Note: the PDK is modified. The flow below ran on IHP SG13G2 with a modified .lib file, in which the cells' delays, pin capacitances and power were randomly rescaled. The results are therefore not those of the original IHP SG13G2. The other PDK files (.lef, .gds, wire RC) are unchanged.

<file path="config.mk">
export PLATFORM = ihp-sg13g2
export DESIGN_NAME = basemul_acc_ctrl_fsm_flat
export DESIGN_NICKNAME = d
export VERILOG_FILES = /design/src/rtl/basemul_acc_ctrl_fsm_if.sv /design/src/rtl/basemul_acc_ctrl_fsm.sv /design/src/flat_wrapper.sv
export SDC_FILE = /design/constraint.sdc
export NUM_CORES = 1
export LEC_CHECK = 0
export ABC_AREA = 0
export BUFFER_PORTS_ARGS = -buffer_cell sg13g2_buf_4
export CAP_MARGIN = 5
export CORE_ASPECT_RATIO = 1.1
export CORE_MARGIN = 25
export CORE_UTILIZATION = 25
export DETAILED_ROUTE_END_ITERATION = 10
export LIB_FILES = /design/modified/sg13g2_stdcell_typ_1p20V_25C.lib
export PLACE_DENSITY = 0.48
export SLEW_MARGIN = 20
export SYNTH_ARGS = -nofsm -noshare
export SYNTH_HDL_FRONTEND = slang
export SYNTH_SLANG_ARGS = --single-unit
</file>
<file path="constraint.sdc">
create_clock -name clk -period 1.1 [get_ports clk]
set_input_delay 0.11 -clock clk [delete_from_list [all_inputs] [get_ports clk]]
set_output_delay 0.11 -clock clk [all_outputs]
set_load 0.02 [all_outputs]
</file>
<file path="src/rtl/basemul_acc_ctrl_fsm_if.sv">
// Handshake/control bundle between host-side load/readout logic and the
// basemul/accumulate control FSM. The FSM sits on the slave modport.
interface basemul_acc_ctrl_fsm_if #(
  parameter int DEPTH = 8,
  parameter int KW    = 3
);
  logic             set;
  logic             start;
  logic [KW-1:0]    k_cfg;
  logic             full_in;
  logic             cal_en;
  logic             readout_done;

  logic [DEPTH-1:0] counter;
  logic [KW-1:0]    pass_idx;
  logic             iscal;
  logic             index_ab_ctrl;
  logic             index_c_ctrl;
  logic             rama_we_ok;
  logic             ramb_we_ok;
  logic             ramc_we_ok;
  logic             acc_en;
  logic             tomont_sel;
  logic             readin_ok;
  logic             cal_pulse;
  logic             done;
  logic             cfg_err;

  modport master (
    output set, start, k_cfg, full_in, cal_en, readout_done,
    input  counter, pass_idx, iscal, index_ab_ctrl, index_c_ctrl,
           rama_we_ok, ramb_we_ok, ramc_we_ok, acc_en, tomont_sel,
           readin_ok, cal_pulse, done, cfg_err
  );

  modport slave (
    input  set, start, k_cfg, full_in, cal_en, readout_done,
    output counter, pass_idx, iscal, index_ab_ctrl, index_c_ctrl,
           rama_we_ok, ramb_we_ok, ramc_we_ok, acc_en, tomont_sel,
           readin_ok, cal_pulse, done, cfg_err
  );
endinterface

</file>
<file path="src/rtl/basemul_acc_ctrl_fsm.sv">
// basemul_acc_ctrl_fsm: sequences k load/compute passes of A*B into RAM C
// (pass 0 overwrites, later passes accumulate), then hands C to readout.
// Define BMACC_TOMONT_EN to add a tomont pass over C before readout.
//
// state      | meaning
// IDLE       | waiting for start
// LOAD_REQ   | one-cycle load request to host, A/B writable
// LOAD_WAIT  | host loading A/B, waiting for full_in
// ARM        | A/B frozen, waiting for cal_en
// CLR        | one-cycle clear of core index/pipeline
// COMP       | basemul pass, counter sweeps 0..LAST
// NEXT       | pass bookkeeping: next pass or finish
// TOMONT_CLR | one-cycle clear before tomont pass (optional)
// TOMONT     | tomont pass over C (optional)
// DONE       | C valid, readout owns C
module basemul_acc_ctrl_fsm #(
  parameter int DEPTH    = 8,
  parameter int PIPE_LAT = 4,
  parameter int KW       = 3,
  parameter int K_MAX    = 4
) (
  input logic                   clk,
  input logic                   reset_n,
  basemul_acc_ctrl_fsm_if.slave bus
);
  localparam logic [DEPTH-1:0] PASS_LEN = DEPTH'(1 << (DEPTH-1));
  localparam logic [DEPTH-1:0] PIPE     = DEPTH'(PIPE_LAT);
  localparam logic [DEPTH-1:0] LAST     = DEPTH'((1 << (DEPTH-1)) + PIPE_LAT - 1);
  localparam logic [KW-1:0]    KMAX     = KW'(K_MAX);
  localparam logic [KW-1:0]    ONE      = KW'(1);

  typedef enum logic [3:0] {
    IDLE, LOAD_REQ, LOAD_WAIT, ARM, CLR, COMP, NEXT, DONE
`ifdef BMACC_TOMONT_EN
    , TOMONT_CLR, TOMONT
`endif
  } state_t;

  state_t           state, state_nxt;
  logic [DEPTH-1:0] counter, counter_nxt;
  logic [KW-1:0]    pass_idx, pass_nxt, k_eff, k_eff_nxt, pass_inc, k_clamp;
  logic             cfg_err, cfg_err_nxt, k_bad, take;
  logic             c_win;

  assign k_bad    = (bus.k_cfg == '0) || (bus.k_cfg > KMAX);
  assign k_clamp  = (bus.k_cfg == '0) ? ONE : ((bus.k_cfg > KMAX) ? KMAX : bus.k_cfg);
  assign pass_inc = pass_idx + ONE;
  assign c_win    = (counter >= PIPE);

  // state/counter/pass registers; set low freezes everything
  always_ff @(posedge clk or negedge reset_n) begin
    if (!reset_n) begin
      state    <= IDLE;
      counter  <= '0;
      pass_idx <= '0;
      k_eff    <= '0;
      cfg_err  <= 1'b0;
    end else if (bus.set) begin
      state    <= state_nxt;
      counter  <= counter_nxt;
      pass_idx <= pass_nxt;
      k_eff    <= k_eff_nxt;
      cfg_err  <= cfg_err_nxt;
    end
  end

  // next-state: counter is zero everywhere except while sweeping a pass
  always_comb begin
    state_nxt   = state;
    counter_nxt = '0;
    pass_nxt    = pass_idx;
    k_eff_nxt   = k_eff;
    cfg_err_nxt = cfg_err;
    take        = 1'b0;
    case (state)
      IDLE:      if (bus.start) take = 1'b1;
      LOAD_REQ:  state_nxt = LOAD_WAIT;
      LOAD_WAIT: if (bus.full_in) state_nxt = ARM;
      ARM:       if (bus.cal_en) state_nxt = CLR;
      CLR:       state_nxt = COMP;
      COMP: begin
        if (counter == LAST) state_nxt = NEXT;
        else counter_nxt = counter + DEPTH'(1);
      end
      NEXT: begin
        if (pass_inc < k_eff) begin
          pass_nxt  = pass_inc;
          state_nxt = LOAD_REQ;
        end else begin
`ifdef BMACC_TOMONT_EN
          state_nxt = TOMONT_CLR;
`else
          state_nxt = DONE;
`endif
        end
      end
`ifdef BMACC_TOMONT_EN
      TOMONT_CLR: state_nxt = TOMONT;
      TOMONT: begin
        if (counter == LAST) state_nxt = DONE;
        else counter_nxt = counter + DEPTH'(1);
      end
`endif
      DONE: begin
        if (bus.readout_done && bus.start) take = 1'b1;
        else if (bus.readout_done) state_nxt = IDLE;
      end
      default:   state_nxt = IDLE;
    endcase
    if (take) begin
      state_nxt   = LOAD_REQ;
      pass_nxt    = '0;
      k_eff_nxt   = k_clamp;
      cfg_err_nxt = k_bad;
    end
  end

  logic readin_ok, cal_pulse, iscal, index_ab_ctrl, index_c_ctrl;
  logic rama_we_ok, ramb_we_ok, ramc_we_ok, acc_en, tomont_sel, done;

  // Moore output decode from registered state/counter/pass_idx only
  always_comb begin
    readin_ok     = 1'b0;
    cal_pulse     = 1'b0;
    iscal         = 1'b0;
    index_ab_ctrl = 1'b0;
    index_c_ctrl  = 1'b0;
    rama_we_ok    = 1'b0;
    ramb_we_ok    = 1'b0;
    ramc_we_ok    = 1'b0;
    acc_en        = 1'b0;
    tomont_sel    = 1'b0;
    done          = 1'b0;
    case (state)
      LOAD_REQ: begin
        readin_ok  = 1'b1;
        rama_we_ok = 1'b1;
        ramb_we_ok = 1'b1;
      end
      LOAD_WAIT: begin
        rama_we_ok = 1'b1;
        ramb_we_ok = 1'b1;
      end
      CLR: cal_pulse = 1'b1;
      COMP: begin
        iscal         = 1'b1;
        index_ab_ctrl = (counter < PASS_LEN);
        ramc_we_ok    = c_win;
        index_c_ctrl  = c_win;
        acc_en        = (pass_idx != '0);
      end
`ifdef BMACC_TOMONT_EN
      TOMONT_CLR: cal_pulse = 1'b1;
      TOMONT: begin
        iscal        = 1'b1;
        tomont_sel   = 1'b1;
        ramc_we_ok   = c_win;
        index_c_ctrl = c_win;
      end
`endif
      DONE: begin
        done         = 1'b1;
        index_c_ctrl = 1'b1;
        rama_we_ok   = 1'b1;
        ramb_we_ok   = 1'b1;
      end
      default: ;
    endcase
  end

  assign bus.counter       = counter;
  assign bus.pass_idx      = pass_idx;
  assign bus.cfg_err       = cfg_err;
  assign bus.readin_ok     = readin_ok;
  assign bus.cal_pulse     = cal_pulse;
  assign bus.iscal         = iscal;
  assign bus.index_ab_ctrl = index_ab_ctrl;
  assign bus.index_c_ctrl  = index_c_ctrl;
  assign bus.rama_we_ok    = rama_we_ok;
  assign bus.ramb_we_ok    = ramb_we_ok;
  assign bus.ramc_we_ok    = ramc_we_ok;
  assign bus.acc_en        = acc_en;
  assign bus.tomont_sel    = tomont_sel;
  assign bus.done          = done;
endmodule

</file>
<file path="src/flat_wrapper.sv">
// flat-port wrapper written by rule: the top's interface ports become plain ports
module basemul_acc_ctrl_fsm_flat 
#(
  parameter int DEPTH    = 8,
  parameter int PIPE_LAT = 4,
  parameter int KW       = 3,
  parameter int K_MAX    = 4
)
  (clk, reset_n, bus_set, bus_start, bus_k_cfg, bus_full_in, bus_cal_en, bus_readout_done, bus_counter, bus_pass_idx, bus_iscal, bus_index_ab_ctrl, bus_index_c_ctrl, bus_rama_we_ok, bus_ramb_we_ok, bus_ramc_we_ok, bus_acc_en, bus_tomont_sel, bus_readin_ok, bus_cal_pulse, bus_done, bus_cfg_err);
  basemul_acc_ctrl_fsm_if #(.DEPTH(DEPTH), .KW(KW)) bus_i ();
  input logic clk;
  input logic reset_n;
  input wire logic [$bits(bus_i.set)-1:0] bus_set;
  input wire logic [$bits(bus_i.start)-1:0] bus_start;
  input wire logic [$bits(bus_i.k_cfg)-1:0] bus_k_cfg;
  input wire logic [$bits(bus_i.full_in)-1:0] bus_full_in;
  input wire logic [$bits(bus_i.cal_en)-1:0] bus_cal_en;
  input wire logic [$bits(bus_i.readout_done)-1:0] bus_readout_done;
  output wire logic [$bits(bus_i.counter)-1:0] bus_counter;
  output wire logic [$bits(bus_i.pass_idx)-1:0] bus_pass_idx;
  output wire logic [$bits(bus_i.iscal)-1:0] bus_iscal;
  output wire logic [$bits(bus_i.index_ab_ctrl)-1:0] bus_index_ab_ctrl;
  output wire logic [$bits(bus_i.index_c_ctrl)-1:0] bus_index_c_ctrl;
  output wire logic [$bits(bus_i.rama_we_ok)-1:0] bus_rama_we_ok;
  output wire logic [$bits(bus_i.ramb_we_ok)-1:0] bus_ramb_we_ok;
  output wire logic [$bits(bus_i.ramc_we_ok)-1:0] bus_ramc_we_ok;
  output wire logic [$bits(bus_i.acc_en)-1:0] bus_acc_en;
  output wire logic [$bits(bus_i.tomont_sel)-1:0] bus_tomont_sel;
  output wire logic [$bits(bus_i.readin_ok)-1:0] bus_readin_ok;
  output wire logic [$bits(bus_i.cal_pulse)-1:0] bus_cal_pulse;
  output wire logic [$bits(bus_i.done)-1:0] bus_done;
  output wire logic [$bits(bus_i.cfg_err)-1:0] bus_cfg_err;
  assign bus_i.set = bus_set;
  assign bus_i.start = bus_start;
  assign bus_i.k_cfg = bus_k_cfg;
  assign bus_i.full_in = bus_full_in;
  assign bus_i.cal_en = bus_cal_en;
  assign bus_i.readout_done = bus_readout_done;
  assign bus_counter = bus_i.counter;
  assign bus_pass_idx = bus_i.pass_idx;
  assign bus_iscal = bus_i.iscal;
  assign bus_index_ab_ctrl = bus_i.index_ab_ctrl;
  assign bus_index_c_ctrl = bus_i.index_c_ctrl;
  assign bus_rama_we_ok = bus_i.rama_we_ok;
  assign bus_ramb_we_ok = bus_i.ramb_we_ok;
  assign bus_ramc_we_ok = bus_i.ramc_we_ok;
  assign bus_acc_en = bus_i.acc_en;
  assign bus_tomont_sel = bus_i.tomont_sel;
  assign bus_readin_ok = bus_i.readin_ok;
  assign bus_cal_pulse = bus_i.cal_pulse;
  assign bus_done = bus_i.done;
  assign bus_cfg_err = bus_i.cfg_err;
  basemul_acc_ctrl_fsm #(.DEPTH(DEPTH), .PIPE_LAT(PIPE_LAT), .KW(KW), .K_MAX(K_MAX)) u_core (.clk(clk), .reset_n(reset_n), .bus(bus_i));
endmodule
</file>
<file path="ihp-sg13g2_excerpts/config.mk">
# From ihp-sg13g2/config.mk (excerpt)
# The design's config.mk overrides what is set with ?=.
export DONT_USE_CELLS += \
sg13g2_lgcp_1 \
sg13g2_sighold \
sg13g2_slgcp_1 \
sg13g2_dfrbp_2
export IO_PLACER_V ?= Metal2
export IO_PLACER_H ?= Metal3
export MIN_ROUTING_LAYER    ?= Metal2
export MAX_ROUTING_LAYER    ?= Metal5
</file>
<file path="ihp-sg13g2_excerpts/tech.lef">
# From ihp-sg13g2/lef/sg13g2_tech.lef (excerpt)
LAYER Metal2
  TYPE ROUTING ;
  DIRECTION VERTICAL ;
  PITCH 0.48 ;
  WIDTH 0.20 ;
END Metal2
LAYER Metal3
  TYPE ROUTING ;
  DIRECTION HORIZONTAL ;
  PITCH 0.42 ;
  WIDTH 0.20 ;
END Metal3
LAYER Metal4
  TYPE ROUTING ;
  DIRECTION VERTICAL ;
  PITCH 0.48 ;
  WIDTH 0.20 ;
END Metal4
LAYER Metal5
  TYPE ROUTING ;
  DIRECTION HORIZONTAL ;
  PITCH 0.42 ;
  WIDTH 0.20 ;
END Metal5
# From ihp-sg13g2/lef/sg13g2_stdcell.lef (excerpt)
SITE CoreSite
  CLASS CORE ;
  SIZE 0.48 BY 3.78 ;
END CoreSite
</file>
<file path="ihp-sg13g2_excerpts/setRC.tcl">
# From ihp-sg13g2/setRC.tcl (excerpt)
# kohm/um and pF/um, for estimates until the routed wires are extracted.
set_layer_rc -layer Metal2 -resistance 2.53519E-03 -capacitance 1.69121E-04
set_layer_rc -layer Metal3 -resistance 1.54329E-03 -capacitance 1.82832E-04
set_layer_rc -layer Metal4 -resistance 6.31424E-04 -capacitance 1.66454E-04
set_layer_rc -layer Metal5 -resistance 6.84051E-04 -capacitance 8.57431E-05
set_wire_rc -signal -resistance 2.07259E-03 -capacitance 1.73072E-04
set_wire_rc -clock -resistance 2.48603E-03 -capacitance 1.44812E-04
</file>
<file path="ihp-sg13g2_excerpts/modified/cells.lib">
/* Modified .lib (not the original IHP SG13G2 values) */
/* An excerpt, not the whole library; the values are the modified ones that the flow read. Cells:
   for some kinds of gate, the type with the most instances after synthesis (run 1). Some cells of
   the worst setup path after synthesis (run 1) are included. Delay tables are given for some arcs
   of that path, cut to the rows and columns near its slews and loads. Of an arc's conditions, only
   those that set its delay on the path are kept. Further tables are examples, with their first few
   index points only. Everything else is left out. */
/* /design/modified/sg13g2_stdcell_typ_1p20V_25C.lib (modified) */
library (sg13g2_stdcell_typ_1p20V_25C) {
  delay_model : table_lookup;
  capacitive_load_unit (1,pf);
  leakage_power_unit : "1pW";
  time_unit : "1ns";
  voltage_unit : "1V";
  input_threshold_pct_fall : 50;
  input_threshold_pct_rise : 50;
  nom_voltage : 1.2;
  output_threshold_pct_fall : 50;
  output_threshold_pct_rise : 50;
  slew_lower_threshold_pct_fall : 20;
  slew_lower_threshold_pct_rise : 20;
  slew_upper_threshold_pct_fall : 80;
  slew_upper_threshold_pct_rise : 80;
  power_lut_template (POWER_7x7ds1) {
    variable_1 : input_transition_time;
    variable_2 : total_output_net_capacitance;
  }
  lu_table_template (TIMING_DELAY_7x7ds1) {
    variable_1 : input_net_transition;
    variable_2 : total_output_net_capacitance;
  }
  power_lut_template (passive_POWER_7x1ds1) {
    variable_1 : input_transition_time;
  }
  cell (sg13g2_a21oi_1) {
    area : 9.072;
    cell_leakage_power : 232.388;
    pin (Y) {
      direction : "output";
      function : "!((A1*A2)+B1)";
      max_capacitance : 0.3;
      timing () {
        related_pin : "A1";
        timing_sense : negative_unate;
        timing_type : combinational;
        cell_rise (TIMING_DELAY_7x7ds1) {
          index_1 ("0.0186, 0.0966");
          index_2 ("0.001, 0.0234");
          values ( \
            "0.0318989, 0.121518", \
            "0.0494005, 0.14359" \
          );
        }
      }
    }
    pin (A1) {
      direction : "input";
      capacitance : 0.00322489;
    }
    pin (A2) {
      direction : "input";
      capacitance : 0.00326295;
    }
    pin (B1) {
      direction : "input";
      capacitance : 0.00307977;
    }
  }
  cell (sg13g2_and2_1) {
    area : 9.072;
    cell_leakage_power : 137.61;
    pin (X) {
      direction : "output";
      function : "(A*B)";
      max_capacitance : 0.3;
    }
    pin (A) {
      direction : "input";
      capacitance : 0.00185607;
    }
    pin (B) {
      direction : "input";
      capacitance : 0.00185137;
    }
  }
  cell (sg13g2_and3_1) {
    area : 12.7008;
    pin (X) {
      direction : "output";
      function : "(A*B*C)";
      max_capacitance : 0.3;
      timing () {
        related_pin : "C";
        timing_sense : positive_unate;
        timing_type : combinational;
        cell_rise (TIMING_DELAY_7x7ds1) {
          index_1 ("0.0186, 0.0966");
          index_2 ("0.001, 0.0234");
          values ( \
            "0.100907, 0.174758", \
            "0.12936, 0.203851" \
          );
        }
      }
    }
    pin (A) {
      direction : "input";
      capacitance : 0.00185108;
    }
    pin (B) {
      direction : "input";
      capacitance : 0.00183552;
    }
    pin (C) {
      direction : "input";
      capacitance : 0.00184141;
    }
  }
  cell (sg13g2_and4_1) {
    area : 14.5152;
    pin (X) {
      direction : "output";
      function : "(A*B*C*D)";
      max_capacitance : 0.3;
      timing () {
        related_pin : "C";
        timing_sense : positive_unate;
        timing_type : combinational;
        cell_rise (TIMING_DELAY_7x7ds1) {
          index_1 ("0.0186, 0.0966, 0.174");
          index_2 ("0.001, 0.0234, 0.039");
          values ( \
            "0.132963, 0.214514, 0.258732", \
            "0.160705, 0.242539, 0.287069", \
            "0.18185, 0.264809, 0.309459" \
          );
        }
      }
    }
    pin (A) {
      direction : "input";
      capacitance : 0.00172993;
    }
    pin (B) {
      direction : "input";
      capacitance : 0.00182193;
    }
    pin (C) {
      direction : "input";
      capacitance : 0.00181857;
    }
    pin (D) {
      direction : "input";
      capacitance : 0.00182438;
    }
  }
  cell (sg13g2_buf_2) {
    area : 9.072;
    cell_leakage_power : 255.978;
    pin (X) {
      direction : "output";
      function : "A";
      max_capacitance : 0.6;
    }
    pin (A) {
      direction : "input";
      capacitance : 0.00188587;
    }
  }
  cell (sg13g2_buf_8) {
    area : 23.5872;
    pin (X) {
      direction : "output";
      function : "A";
      max_capacitance : 2.4;
      timing () {
        related_pin : "A";
        timing_sense : positive_unate;
        timing_type : combinational;
        cell_rise (TIMING_DELAY_7x7ds1) {
          index_1 ("0.0186, 0.0966, 0.174");
          index_2 ("0.001, 0.1872");
          values ( \
            "0.0614574, 0.141582", \
            "0.103046, 0.184465", \
            "0.130104, 0.213682" \
          );
        }
      }
    }
    pin (A) {
      direction : "input";
      capacitance : 0.00616736;
    }
  }
  cell (sg13g2_dfrbpq_1) {
    area : 48.9888;
    cell_leakage_power : 678.986;
    pin (Q) {
      direction : "output";
      function : "IQ";
      max_capacitance : 0.3;
      timing () {
        related_pin : "CLK";
        timing_sense : non_unate;
        timing_type : rising_edge;
        cell_rise (TIMING_DELAY_7x7ds1) {
          index_1 ("0.0186, 0.0966");
          index_2 ("0.001, 0.0234, 0.039");
          values ( \
            "0.103166, 0.146227, 0.174816", \
            "0.127963, 0.171403, 0.200068" \
          );
        }
      }
    }
    pin (CLK) {
      direction : "input";
      capacitance : 0.00193878;
      internal_power () {
        rise_power (passive_POWER_7x1ds1) {
          index_1 ("0.0186, 0.0966, 0.174");
          values ( \
            "0.00950025, 0.00916803, 0.00919073" \
          );
        }
      }
    }
    pin (D) {
      direction : "input";
      capacitance : 0.000993734;
    }
    pin (RESET_B) {
      direction : "input";
      capacitance : 0.00356066;
    }
    ff (IQ,IQN) {
      clear : "RESET_B'";
      clocked_on : "CLK";
      next_state : "D";
    }
  }
  cell (sg13g2_inv_1) {
    area : 5.4432;
    cell_leakage_power : 112.146;
    pin (Y) {
      direction : "output";
      function : "!(A)";
      max_capacitance : 0.3;
      timing () {
        related_pin : "A";
        timing_sense : negative_unate;
        timing_type : combinational;
        cell_rise (TIMING_DELAY_7x7ds1) {
          index_1 ("0.0186, 0.0966, 0.174");
          index_2 ("0.001, 0.0234, 0.039");
          values ( \
            "0.0246776, 0.101876, 0.153764", \
            "0.0478001, 0.152855, 0.20681", \
            "0.0593512, 0.193236, 0.253484" \
          );
        }
      }
    }
    pin (A) {
      direction : "input";
      capacitance : 0.00223661;
    }
  }
  cell (sg13g2_mux2_1) {
    area : 18.144;
    cell_leakage_power : 418.776;
    pin (X) {
      direction : "output";
      function : "(!S*A0)+(S*A1)";
      max_capacitance : 0.3;
      timing () {
        related_pin : "A0";
        timing_sense : positive_unate;
        timing_type : combinational;
        cell_rise (TIMING_DELAY_7x7ds1) {
          index_1 ("0.0186, 0.0966");
          index_2 ("0.001, 0.0234, 0.039");
          values ( \
            "0.0567666, 0.107509, 0.139404", \
            "0.0822841, 0.133266, 0.16523" \
          );
        }
      }
      internal_power () {
        related_pin : "S";
        rise_power (POWER_7x7ds1) {
          index_1 ("0.0186, 0.0966, 0.174");
          index_2 ("0.001, 0.0234, 0.039");
          values ( \
            "0.00771525, 0.00803876, 0.00806214", \
            "0.00763762, 0.00794472, 0.00799436", \
            "0.0076111, 0.00785802, 0.00791038" \
          );
        }
      }
    }
    pin (A0) {
      direction : "input";
      capacitance : 0.00250249;
    }
    pin (A1) {
      direction : "input";
      capacitance : 0.00259615;
    }
    pin (S) {
      direction : "input";
      capacitance : 0.00454528;
    }
  }
  cell (sg13g2_nand2_1) {
    area : 7.2576;
    cell_leakage_power : 162.491;
    pin (Y) {
      direction : "output";
      function : "!(A*B)";
      max_capacitance : 0.3;
    }
    pin (A) {
      direction : "input";
      capacitance : 0.00274163;
    }
    pin (B) {
      direction : "input";
      capacitance : 0.00282921;
    }
  }
  cell (sg13g2_nand3_1) {
    area : 9.072;
    pin (Y) {
      direction : "output";
      function : "!(A*B*C)";
      max_capacitance : 0.3;
      timing () {
        related_pin : "C";
        timing_sense : negative_unate;
        timing_type : combinational;
        cell_fall (TIMING_DELAY_7x7ds1) {
          index_1 ("0.0186, 0.0966");
          index_2 ("0.001, 0.0234");
          values ( \
            "0.0394343, 0.132834", \
            "0.0571961, 0.154396" \
          );
        }
      }
    }
    pin (A) {
      direction : "input";
      capacitance : 0.00273578;
    }
    pin (B) {
      direction : "input";
      capacitance : 0.00285902;
    }
    pin (C) {
      direction : "input";
      capacitance : 0.00283021;
    }
  }
  cell (sg13g2_nor2_1) {
    area : 7.2576;
    cell_leakage_power : 97.0205;
    pin (Y) {
      direction : "output";
      function : "!(A+B)";
      max_capacitance : 0.3;
      timing () {
        related_pin : "A";
        timing_sense : negative_unate;
        timing_type : combinational;
        cell_rise (TIMING_DELAY_7x7ds1) {
          index_1 ("0.0186, 0.0966");
          index_2 ("0.001, 0.0234, 0.039");
          values ( \
            "0.0285246, 0.117584, 0.178633", \
            "0.0446152, 0.138747, 0.200002" \
          );
        }
      }
    }
    pin (A) {
      direction : "input";
      capacitance : 0.00273661;
    }
    pin (B) {
      direction : "input";
      capacitance : 0.00262715;
    }
  }
  cell (sg13g2_o21ai_1) {
    area : 9.072;
    cell_leakage_power : 255.813;
    pin (Y) {
      direction : "output";
      function : "!((A1+A2)*B1)";
      max_capacitance : 0.3;
      timing () {
        related_pin : "A1";
        timing_sense : negative_unate;
        timing_type : combinational;
        cell_rise (TIMING_DELAY_7x7ds1) {
          index_1 ("0.0186, 0.0966");
          index_2 ("0.001, 0.0234");
          values ( \
            "0.046789, 0.156539", \
            "0.0667438, 0.179222" \
          );
        }
      }
      internal_power () {
        related_pin : "B1";
        rise_power (POWER_7x7ds1) {
          index_1 ("0.0186, 0.0966, 0.174");
          index_2 ("0.001, 0.0234");
          values ( \
            "0.0014327, 0.00186716", \
            "0.00130295, 0.00166749", \
            "0.00142839, 0.00154511" \
          );
        }
      }
    }
    pin (A1) {
      direction : "input";
      capacitance : 0.00306811;
    }
    pin (A2) {
      direction : "input";
      capacitance : 0.00303995;
    }
    pin (B1) {
      direction : "input";
      capacitance : 0.00292076;
    }
  }
  cell (sg13g2_or3_1) {
    area : 12.7008;
    cell_leakage_power : 148.746;
    pin (X) {
      direction : "output";
      function : "(A+B+C)";
      max_capacitance : 0.3;
      timing () {
        related_pin : "A";
        timing_sense : positive_unate;
        timing_type : combinational;
        cell_rise (TIMING_DELAY_7x7ds1) {
          index_1 ("0.0186, 0.0966, 0.174");
          index_2 ("0.001, 0.0234, 0.039");
          values ( \
            "0.0484173, 0.0991478, 0.13193", \
            "0.0790815, 0.130108, 0.16286", \
            "0.0999292, 0.151774, 0.184499" \
          );
        }
      }
    }
    pin (A) {
      direction : "input";
      capacitance : 0.00272394;
    }
    pin (B) {
      direction : "input";
      capacitance : 0.00265401;
    }
    pin (C) {
      direction : "input";
      capacitance : 0.00252323;
    }
  }
  cell (sg13g2_tielo) {
    area : 7.2576;
    cell_leakage_power : 67.1037;
    pin (L_LO) {
      direction : "output";
      function : "0";
    }
  }
  cell (sg13g2_xnor2_1) {
    area : 14.5152;
    cell_leakage_power : 315.523;
    pin (Y) {
      direction : "output";
      function : "!(A^B)";
      max_capacitance : 0.3;
      timing () {
        related_pin : "B";
        timing_sense : positive_unate;
        timing_type : combinational;
        when : "A";
        cell_fall (TIMING_DELAY_7x7ds1) {
          index_1 ("0.0186, 0.0966");
          index_2 ("0.001, 0.0234");
          values ( \
            "0.0496385, 0.112601", \
            "0.071731, 0.136358" \
          );
        }
      }
    }
    pin (A) {
      direction : "input";
      capacitance : 0.00579044;
    }
    pin (B) {
      direction : "input";
      capacitance : 0.00524096;
    }
  }
}
</file>
(results with the modified .lib)
**The excerpt's cells in the synthesized netlist (run 1)**

Instances and area:

| cell type | count | area of all instances (sq um) |
|---|---|---|
| dfrbpq_1 | 18 | 881.8 |
| o21ai_1 | 15 | 136.1 |
| inv_1 | 12 | 65.3 |
| nor2_1 | 11 | 79.8 |
| nand2_1 | 10 | 72.6 |
| a21oi_1 | 9 | 81.6 |
| nand3_1 | 8 | 72.6 |
| mux2_1 | 7 | 127.0 |
| xnor2_1 | 5 | 72.6 |
| or3_1 | 4 | 50.8 |
| and2_1 | 4 | 36.3 |
| buf_2 | 4 | 36.3 |
| buf_8 | 3 | 70.8 |
| and4_1 | 2 | 29.0 |
| and3_1 | 1 | 12.7 |
| tielo | 1 | 7.3 |
| types not in the excerpt (11) | 35 | 351.8 |
| total | 149 | 2184.4 |

**Slew, load and delay along the worst setup path after synthesis (run 1)**

No wires, ideal clock.

- Path type: register -> register
- Launch clock arrival: 0.0000 ns

Arc by arc:

| cell type | pins | edges | input transition (ns) | load capacitance (pF) | arc delay (ns) |
|---|---|---|---|---|---|
| dfrbpq_1 | CLK->Q | rise->rise | 0.0000 | 0.0263 | 0.1455 |
| buf_8 | A->X | rise->rise | 0.0756 | 0.0212 | 0.1006 |
| and4_1 | C->X | rise->rise | 0.0294 | 0.0063 | 0.1560 |
| buf_8 | A->X | rise->rise | 0.0509 | 0.0147 | 0.0846 |
| and3_1 | C->X | rise->rise | 0.0247 | 0.0091 | 0.1299 |
| nand3_1 | C->Y | rise->fall | 0.0555 | 0.0052 | 0.0658 |
| xnor2_1 | B->Y | fall->fall | 0.0540 | 0.0018 | 0.0620 |
| and2_1 | B->X | fall->fall | 0.0264 | 0.0010 | 0.0637 |

- Arrival time: 0.8081 ns
- Required time: 1.0232 ns
- Setup slack: 0.2152 ns

(results with the modified .lib)
==> impl_metrics.env, run 1 <==
export IMPL_hold_depth=3
export IMPL_die_area_um2=20600
export IMPL_start_util=0.2617
export IMPL_finClkSkew_ps=1.935
export IMPL_ys_top_cells_by_area="dfrbpq_1 40%, o21ai_1 6.2%, mux2_1 5.8%"
export IMPL_critPathCaptureType="output pin"
export IMPL_crit_path_cell_trace="inv_1 -> nand2b_1 -> buf_1 -> nor2_1 -> buf_4"
export IMPL_drc=0
export IMPL_dpl_hpwl_um=3968
export IMPL_whs_endpoint="u_core.bus.counter[1]$_DFFE_PN0P_"
export IMPL_final_nets=195
export IMPL_clk_latency_ps=200
export IMPL_fmax_mhz=1015
export IMPL_syn_cell_area_um2=2185
export IMPL_globalRouteTotalUtil=0.03333
export IMPL_drv_slew=0
export IMPL_firstDrtPassIters=4
export IMPL_tapcell_inserted=0
export IMPL_worstHoldPathType="in -> reg"
export IMPL_status="finished, final reports clean"
export IMPL_worst_pin_slew_ps=243.8
export IMPL_cp_top_family="buffers and inverters"
export IMPL_power_share_switching=0.3531
export IMPL_n_fill_cell=582
export IMPL_die_w_um=139.1
export IMPL_cp_num_buf_inv=3
export IMPL_ir_drop_mv=9.735
export IMPL_grt_pass1_vias=1152
export IMPL_cts_root_buf="buf_4"
export IMPL_cap_violations=0
export IMPL_gp_congestion=0.5137
export IMPL_ff2ff_path_depth=4
export IMPL_critPathRequiredTime_ps=990
export IMPL_synth_flop_cell="dfrbpq_1"
export IMPL_yosysSeqAreaShare=0.4037
export IMPL_criticalPathCategory="reg -> out"
export IMPL_arrival_ps=880
export IMPL_seqPwrFrac=0.425
export IMPL_period_needed_ps=985.2
export IMPL_cts_sinks=18
export IMPL_drive_gt1_frac=0.2162
export IMPL_synthesis_nets=159
export IMPL_path_clk_slew_ps=40
export IMPL_pre_cts_slack_ps=234.5
export IMPL_cts_tree="done"
export IMPL_area_delta_synth_final_pct=21.68
export IMPL_drtAntennaViolNets=0
export IMPL_cts_hold_buffers_added=0
export IMPL_cts_made_buffers=5
export IMPL_grt_pass1_wl_um=7617
export IMPL_drv_fanout=0
export IMPL_p_comb_frac=0.462
export IMPL_multiInputGateArea_um2=1094
export IMPL_p_leak_nw=435.7
export IMPL_totalWireLength_um=4877
export IMPL_netSwitchingPower_mw=0.9399
export IMPL_port_buffers=31
export IMPL_overflow=0
export IMPL_regArea_um2=881.8
export IMPL_die_y_um=148.0
export IMPL_pwr_share_clk=0.113
export IMPL_via_per_inst=5.870
export IMPL_grt_max_degree=9
export IMPL_r2r_slack_ps=230
export IMPL_min_delay_start="bus_set"
export IMPL_tns_ps=0
export IMPL_core_area_um2=8346
export IMPL_num_rows=25
export IMPL_vias=1086
export IMPL_synth_avg_cell_area_um2=14.66
export IMPL_cts_htree_levels=2
export IMPL_powerDensity_nw_per_um2=1001
export IMPL_drt_initial_drc_count=40
export IMPL_postCtsSetupRepairBufs=0
export IMPL_clock_path_buffers=2
export IMPL_synth_top_area_share=0.4037
export IMPL_worstPathMaxFanout=7
export IMPL_yosys_warnings=1
export IMPL_critPathLaunchType="flop"
export IMPL_wire_per_inst_um=26.36
export IMPL_antenna_found_initial=0
export IMPL_r2r_start="u_core.state[1]$_DFFE_PN0P_"
export IMPL_synth_common_cells="18 x dfrbpq_1, 15 x o21ai_1, 12 x inv_1"
export IMPL_p_int_mw=1.722
export IMPL_io_pins=33
export IMPL_synthDistinctLibCells=27
export IMPL_cts_resized_gates=0
export IMPL_slowest_delay_ps=140
export IMPL_synth_area_leader_cell="dfrbpq_1"
export IMPL_syn_inst=149
export IMPL_setup_slack_ps=114.8
export IMPL_cp_slowest_cell="dfrbpq_1"
export IMPL_hold_viol=0
export IMPL_yosysMostFrequentCell="dfrbpq_1"
export IMPL_r2r_end="u_core.k_eff[2]$_DFFE_PN0P_"
export IMPL_antenna_cells=0
export IMPL_rsz0062_at_grt="no"
export IMPL_ys_ff_latch=18
export IMPL_setup_viol=0
export IMPL_fin_crit_sh=0.8957
export IMPL_slew_headroom=0.9028
layout make-up:
| cell class | instances | area share |
|---|---|---|
| tie | 1 | 0.002730 |
| multi-input combinational | 107 | 0.4116 |
| inverter | 12 | 0.02526 |
| clock buffer | 7 | 0.03413 |
| timing repair buffer | 40 | 0.1945 |
| sequential | 18 | 0.3317 |
kinds of logic (layout without fill, tap and decap cells):
group / count (synthesis) / count (layout) / share of synthesized area
compound gates: 32 / 32 / 0.1453
simple gates: 63 / 63 / 0.2641
buf+inv: 23 / 59 / 0.09220
mux: 7 / 7 / 0.05814
other cells: 1 / 1 / 0.003322
xor+xnor: 5 / 5 / 0.03322
flops: 18 / 18 / 0.4037
power groups by stage:
stage / combinational, mW / sequential [mW] / clock [mW]
floorplan: 0.841 / 1.11 / 0
detailed placement: 1.25 / 1.14 / 0
CTS: 1.26 / 1.13 / 0.314
finish: 1.23 / 1.13 / 0.300
global route: 1.37 / 1.16 / 0.345
global placement: 1.25 / 1.13 / 0
placed cells by master, fill, tap and decap left out, types with 7 or more instances in the layout:
cell type | Yosys | layout
buf_1 | 4 | 8
nor2_1 | 11 | 11
o21ai_1 | 15 | 15
a21oi_1 | 9 | 9
nand2_1 | 10 | 10
buf_4 | 0 | 36
dfrbpq_1 | 18 | 18
mux2_1 | 7 | 7
inv_1 | 12 | 11
nand3_1 | 8 | 8
worst min-delay path, cell delays in order:
cell,delay (ps)
buf_4,80
nand3_1,30
o21ai_1,40
stage by stage:
step | cell area (um^2) | cells | hold slack (ps) | total power, mW | utilization
final | 2658 | 185 | 80.06 | 2.662 | 0.3185
after global routing | 2658 | 185 | 70.56 | 2.876 | 0.3185
after CTS | 2656 | 185 | 73.82 | 2.702 | 0.3183
after detailed placement | 2566 | 178 | 192.1 | 2.393 | 0.3074
after global placement | 2566 | 178 | 189.6 | 2.379 | 0.3074
after floorplan | 2185 | 149 | 174.0 | 1.955 | -
routing by layer:
layer	track usage	up-vias	wire length [um]
Metal1	-	597	-
Metal2	0.08281	483	2606
Metal3	0.05391	6	2246
Metal4	0	0	24
Metal5	0	-	0
worst max path at each step:
stage,startpoint,end,slack (ps),cells after the start
global placement,u_core.state[1]$_DFFE_PN0P_,u_core.bus.pass_idx[1]$_DFFE_PN0P_,260,6
CTS,u_core.state[1]$_DFFE_PN0P_,bus_iscal,60,4
floorplan,u_core.bus.counter[0]$_DFFE_PN0P_,u_core.bus.counter[7]$_DFFE_PN0P_,220,7
detailed placement,u_core.state[1]$_DFFE_PN0P_,u_core.bus.pass_idx[1]$_DFFE_PN0P_,230,6
finish,u_core.state[1]$_DFFE_PN0P_,bus_acc_en,110,5
global route,u_core.state[1]$_DFFE_PN0P_,bus_acc_en,5,5
state kept, by name, summed over array words and instances (netlist names):
| name | cells |
|---|---|
| u_core.k_eff | 3 |
| u_core.bus.pass_idx | 3 |
| u_core.bus.cfg_err | 1 |
| u_core.state | 3 |
| u_core.bus.counter | 8 |
(Power assumes the default switching activity.)
==> run 2: changes to the inputs <==
==> constraint.sdc (replaced) <==
create_clock -name clk -period 1.1 [get_ports clk]
set_input_delay 0.165 -clock clk [delete_from_list [all_inputs] [get_ports clk]]
set_output_delay 0.165 -clock clk [all_outputs]
set_load 0.02 [all_outputs]
(results with the modified .lib)
==> run 2 against run 1 <==
Non-clock buffer count is 4 higher. Sequential power hardly changed. Via count is 6.8% higher. Sequential cell count stayed put. Design area is 1.5% higher. Die area stayed put. Worst setup slack worse by 6.8 ps. Combinational power is 7% higher. Fmax is 0.69% lower. Global-route usage is 0.092 points higher. Power is 1.8% higher. Largest power group unchanged.
==> impl_metrics.env, run 2 (synthesized netlist as in run 1, its figures left out) <==
export IMPL_die_area_um2=20600
export IMPL_slew_headroom=0.8979
export IMPL_drt_initial_drc_count=53
export IMPL_via_per_inst=6.138
export IMPL_p_leak_nw=436.3
export IMPL_overflow=0
export IMPL_final_core_util=0.3233
export IMPL_cts_made_buffers=5
export IMPL_cts_sinks=18
export IMPL_critPathLaunchType="flop"
export IMPL_cts_tree="done"
export IMPL_status="finished, final reports clean"
export IMPL_hold_viol=0
export IMPL_globalRouteTotalUtil=0.03426
export IMPL_cts_htree_levels=2
export IMPL_drc=0
export IMPL_wire_per_inst_um=26.58
export IMPL_num_rows=25
export IMPL_cp_startpoint="u_core.state[1]$_DFFE_PN0P_"
export IMPL_setup_viol=0
export IMPL_worst_pin_slew_ps=256.0
export IMPL_totalWireLength_um=5023
export IMPL_criticalPathCategory="reg -> out"
export IMPL_drv_slew=0
export IMPL_core_area_um2=8346
export IMPL_gp_congestion=0.5129
export IMPL_firstDrtPassIters=4
export IMPL_drtAntennaViolNets=0
export IMPL_largest_register_ffs=8
export IMPL_die_y_um=148.0
export IMPL_grt_pass1_vias=1162
export IMPL_cts_root_buf="buf_4"
export IMPL_critPathRequiredTime_ps=940
export IMPL_critPathCaptureType="output pin"
export IMPL_worstPathMaxFanout=8
export IMPL_cts_hold_buffers_added=0
export IMPL_metal3_length_um=2409
export IMPL_ff2ff_path_depth=7
export IMPL_cap_violations=0
export IMPL_dpl_hpwl_um=4053
export IMPL_die_w_um=139.1
export IMPL_port_buffers=31
export IMPL_fin_crit_sh=0.9019
export IMPL_drive_gt1_frac=0.2328
export IMPL_drv_fanout=0
export IMPL_grt_pass1_wl_um=7812
export IMPL_worstHoldPathType="in -> async"
export IMPL_antenna_found_initial=0
export IMPL_io_pins=33
export IMPL_tapcell_inserted=0
export IMPL_r2r_slack_ps=260
export IMPL_n_fill_cell=570
export IMPL_route_metal4_wl_um=112
export IMPL_ir_drop_mv=5.448
export IMPL_grt_max_degree=9
export IMPL_multiInputGateArea_um2=1100
export IMPL_area_delta_synth_final_pct=23.50
export IMPL_arrival_ps=830
export IMPL_period_needed_ps=992.1
export IMPL_final_common_cell="buf_4"
export IMPL_largest_register="u_core.bus.counter"
export IMPL_antenna_cells=0
export IMPL_rsz0062_at_grt="no"
export IMPL_path_clk_slew_ps=40
export IMPL_final_nets=199
export IMPL_r2r_end="u_core.state[0]$_DFFE_PN0P_"
export IMPL_layout_common_cells="36 x buf_4, 18 x dfrbpq_1, 15 x o21ai_1, 11 x inv_1, 11 x nor2_1"
export IMPL_vias=1160
export IMPL_r2r_start="u_core.state[1]$_DFFE_PN0P_"
export IMPL_tns_ps=0
export IMPL_clk_latency_ps=200
export IMPL_fmax_mhz=1008
export IMPL_finClkSkew_ps=3.491
export IMPL_regArea_um2=881.8
export IMPL_postCtsSetupRepairBufs=0
export IMPL_clock_path_buffers=2
export IMPL_powerDensity_nw_per_um2=1004
export IMPL_metal2_length_um=2501
export IMPL_start_util=0.2617
run 2: metrics by stage:
stage          instance area (um^2)  hold WS [ps]  std cells  total power [mW]  setup WS [ps]
2_1_floorplan                  2185         207.6        149             1.955          215.2
3_3_place_gp                   2593         186.5        182             2.397          241.3
3_5_place_dp                   2593         189.5        182             2.420          202.9
4_1_cts                        2684         131.5        189             2.725          26.66
5_1_grt                        2698         124.4        189             2.914          6.461
6_report                       2698         140.2        189             2.709          107.9
run 2: power breakdown:
part	switching [mW]	total (mW)	internal [mW]
sequential	0.110	1.10	0.992
clock	0.124	0.293	0.168
combinational	0.725	1.31	0.590
run 2: per-layer routing:
layer | up-vias | GRT usage | part of all wire
Metal4 | 0 | 0 | 0.022
Metal3 | 29 | 0.05527 | 0.48
Metal1 | 605 | - | -
Metal5 | - | 0 | 0
Metal2 | 526 | 0.08527 | 0.50
run 2: timing repair:
item	in CTS	in global routing
endpoints found under the setup margin	0	5
hold endpoints to repair	0	0
gates resized for setup	0	6
run 2: worst max path at each step:
stage | to | slack, ps | cells after the start
4_1_cts | bus_index_c_ctrl | 30 | 5
3_5_place_dp | u_core.state[0]$_DFFE_PN0P_ | 200 | 7
3_3_place_gp | u_core.state[0]$_DFFE_PN0P_ | 240 | 7
2_1_floorplan | u_core.bus.counter[7]$_DFFE_PN0P_ | 220 | 7
5_1_grt | bus_index_c_ctrl | 6 | 5
6_report | bus_index_c_ctrl | 110 | 5
run 2: final cells by class:
class | instances | share of cell area
repair buffers | 44 | 0.2044
clock buffers | 7 | 0.03362
flip-flops and latches | 18 | 0.3268
tie cells | 1 | 0.002690
inverters | 12 | 0.02488
multi-input cells | 107 | 0.4075
run 2: critical path, stage by stage, from the launching register on:
cell,delay (ps)
dfrbpq_1,130
buf_2,130
nand3_1,100
inv_1,100
or2_1,70
buf_4,100
==> run 3: changes to the inputs <==
--- a/config.mk
+++ b/config.mk
@@ -5,7 +5,7 @@
 export SDC_FILE = /design/constraint.sdc
 export NUM_CORES = 1
 export LEC_CHECK = 0
-export ABC_AREA = 0
+export ABC_AREA = 1
 export BUFFER_PORTS_ARGS = -buffer_cell sg13g2_buf_4
 export CAP_MARGIN = 5
 export CORE_ASPECT_RATIO = 1.1
(results with the modified .lib)
==> run 3 against run 2 <==
Clock power up 3%. First-iteration DRC count up 11%. Largest cell class unchanged. Cell count down 3.2%. Core utilization down 0.064 points. Die area down 6.2%. Power down 24%. Via count down 13%. Sequential share of layout area up 3.2 points. Critical path depth up 1. Clock skew down 1.5 ps. Critical path type unchanged. Hold slack worse by 37 ps. Synthesized cell count unchanged.
==> impl_metrics.env, run 3 <==
export IMPL_worstHoldPathType="in -> reg"
export IMPL_vias=1006
export IMPL_final_nets=193
export IMPL_postCtsSetupRepairBufs=0
export IMPL_critPathCaptureType="output pin"
export IMPL_final_common_cell="buf_4"
export IMPL_antenna_found_initial=0
export IMPL_layout_common_cells="36 x buf_4, 28 x nand2_1, 18 x dfrbpq_1, 17 x nor2_1, 17 x inv_1"
export IMPL_drtAntennaViolNets=0
export IMPL_status="finished, final reports clean"
export IMPL_power_share_switching=0.3205
export IMPL_wire_per_inst_um=24.24
export IMPL_cts_made_buffers=5
export IMPL_fin_crit_sh=0.8804
export IMPL_io_pins=33
export IMPL_gp_congestion=0.5108
export IMPL_totalWireLength_um=4436
export IMPL_dpl_hpwl_um=3566
export IMPL_pre_cts_slack_ps=237.2
export IMPL_critPathRequiredTime_ps=940
export IMPL_period_needed_ps=968.5
export IMPL_firstDrtPassIters=4
export IMPL_synth_flop_cell="dfrbpq_1"
export IMPL_grt_max_degree=9
export IMPL_n_fill_cell=539
export IMPL_synthDistinctLibCells=21
export IMPL_tns_ps=0
export IMPL_ys_ff_latch=18
export IMPL_syn_inst=149
export IMPL_critPathLaunchType="flop"
export IMPL_path_clk_slew_ps=40
export IMPL_use_metal3=0.05033
export IMPL_grtUsagemetal2=0.08617
export IMPL_drive_gt1_frac=0.2459
export IMPL_clk_latency_ps=200
export IMPL_busiest_layer="Metal2"
export IMPL_synth_top_area_share=0.4459
export IMPL_grtUsagemetal4=0
export IMPL_synthesis_nets=159
export IMPL_tapcell_inserted=0
export IMPL_grt_pass1_vias=1081
export IMPL_powerDensity_nw_per_um2=841.3
export IMPL_cts_tree="done"
export IMPL_pwr_share_clk=0.146
export IMPL_antenna_cells=0
export IMPL_rsz0062_at_grt="no"
export IMPL_port_buffers=31
export IMPL_cts_sinks=18
export IMPL_start_util=0.2595
export IMPL_yosysMostFrequentCell="nand2_1"
export IMPL_dpl_cell_count=176
export IMPL_fmax_mhz=1033
export IMPL_criticalPathCategory="reg -> out"
export IMPL_largest_register_ffs=8
export IMPL_hold_viol=0
export IMPL_via_per_inst=5.497
export IMPL_final_core_util=0.3226
export IMPL_seqPwrFrac=0.509
export IMPL_netSwitchingPower_mw=0.6628
export IMPL_drt_initial_drc_count=59
export IMPL_globalRouteTotalUtil=0.03305
export IMPL_largest_register="u_core.bus.counter"
export IMPL_slew_headroom=0.9231
export IMPL_worstPathMaxFanout=6
export IMPL_die_area_um2=19320
export IMPL_setup_slack_ps=131.5
export IMPL_synth_area_leader_cell="dfrbpq_1"
export IMPL_p_comb_frac=0.345
export IMPL_overflow=0
export IMPL_p_int_mw=1.405
export IMPL_yosysSeqAreaShare=0.4459
export IMPL_yosys_warnings=1
export IMPL_area_delta_synth_final_pct=24.31
export IMPL_ys_top_cells_by_area="dfrbpq_1 45%, nand2_1 10%, nor2_1 6.2%"
export IMPL_drv_fanout=0
export IMPL_arrival_ps=800
export IMPL_setup_viol=0
export IMPL_die_y_um=143.3
export IMPL_cts_root_buf="buf_4"
export IMPL_cap_violations=0
export IMPL_drv_slew=0
export IMPL_synth_avg_cell_area_um2=13.27
export IMPL_synth_common_cells="28 x nand2_1, 18 x dfrbpq_1, 18 x inv_1"
export IMPL_grt_pass1_wl_um=6775
export IMPL_fin_cells=183
export IMPL_clock_path_buffers=2
export IMPL_ir_drop_mv=4.379
export IMPL_drc=0
export IMPL_finClkSkew_ps=1.982
export IMPL_p_leak_nw=395.0
export IMPL_worst_pin_slew_ps=192.8
export IMPL_cts_htree_levels=2
export IMPL_die_w_um=134.8
export IMPL_core_area_um2=7620
export IMPL_num_rows=24
export IMPL_syn_cell_area_um2=1978
==> run 3: cell count changes after synthesis, moves of 4 or more <==
| cell | delta |
|---|---|
| nand2_1 | +18 |
| nor3_1 | +11 |
| mux2_1 | -7 |
| inv_1 | +6 |
| nor2_1 | +6 |
| a21oi_1 | -5 |
| a22oi_1 | -4 |
| and2_1 | -4 |
| buf_2 | -4 |
| or2_1 | -4 |
| or3_1 | -4 |
==> run 3: logic make-up after synthesis <==
family	share of synthesized area
AOI/OAI and AO/OA	0.07339
other	0.003670
xor gates and xnor gates	0.02202
DFF	0.4459
buffers and inverters	0.09725
and+or+nand+nor	0.3578
==> run 3: worst paths after layout <==
kind                            slack, ps  depth (start not counted)                                 end                      startpoint
worst max-delay path                  130                          6                      bus_ramb_we_ok     u_core.state[0]$_DFFE_PN0P_
min in group asynchronous             140                          1   u_core.bus.counter[1]$_DFFE_PN0P_                         reset_n
worst max register to register        310                          8         u_core.k_eff[0]$_DFFE_PN0P_     u_core.state[2]$_DFFE_PN0P_
worst min-delay path                  100                          3         u_core.k_eff[1]$_DFFE_PN0P_                    bus_k_cfg[1]
max in group asynchronous             710                          2  u_core.bus.pass_idx[0]$_DFFE_PN0P_                         reset_n
worst min register to register        190                          2      u_core.bus.cfg_err$_DFFE_PN0P_  u_core.bus.cfg_err$_DFFE_PN0P_
==> run 3: power by group through the flow <==
stage	combinational, mW	sequential [mW]	clock (mW)
3_5_place_dp	0.725	1.06	0
2_1_floorplan	0.508	1.03	0
3_3_place_gp	0.718	1.06	0
6_report	0.714	1.05	0.302
5_1_grt	0.811	1.07	0.345
4_1_cts	0.729	1.05	0.313
==> run 3: layout make-up <==
type                    instances  area, um^2  share of cell area
repair buffers                 33       464.5              0.1889
multi-input cells             104       896.3              0.3646
inverters                      20       117.9             0.04797
tie cells                       1       7.258            0.002952
flip-flops and latches         18       881.8              0.3587
clock buffers                   7       90.72             0.03690
==> run 3: worst max-delay path, cell delays in order (launching register included) <==
cell and delay [ps]:
dfrbpq_1 170, inv_2 70, nand2_1 50, inv_1 60, a21oi_1 100, nand2_1 60, buf_4 100
==> run 3: stage by stage <==
step                      power (mW)  hold slack (ps)  instance area (um^2)
after floorplan                1.537            193.0                  1978
after global placement         1.776            177.1                  2366
after detailed placement       1.784            180.3                  2366
after CTS                      2.094            95.10                  2457
after global routing           2.229            86.59                  2459
final                          2.068            103.3                  2459
==> run 3: layer usage <==
metal	wire length, um	vias to the layer above
Metal3	1815	13
Metal1	-	556
Metal2	2542	437
Metal5	0	-
Metal4	78	0
==> run 3: timing repair <==
action                     CTS  global route
hold buffers                 0             0
setup endpoints to repair    0             2
resized for setup            0             1
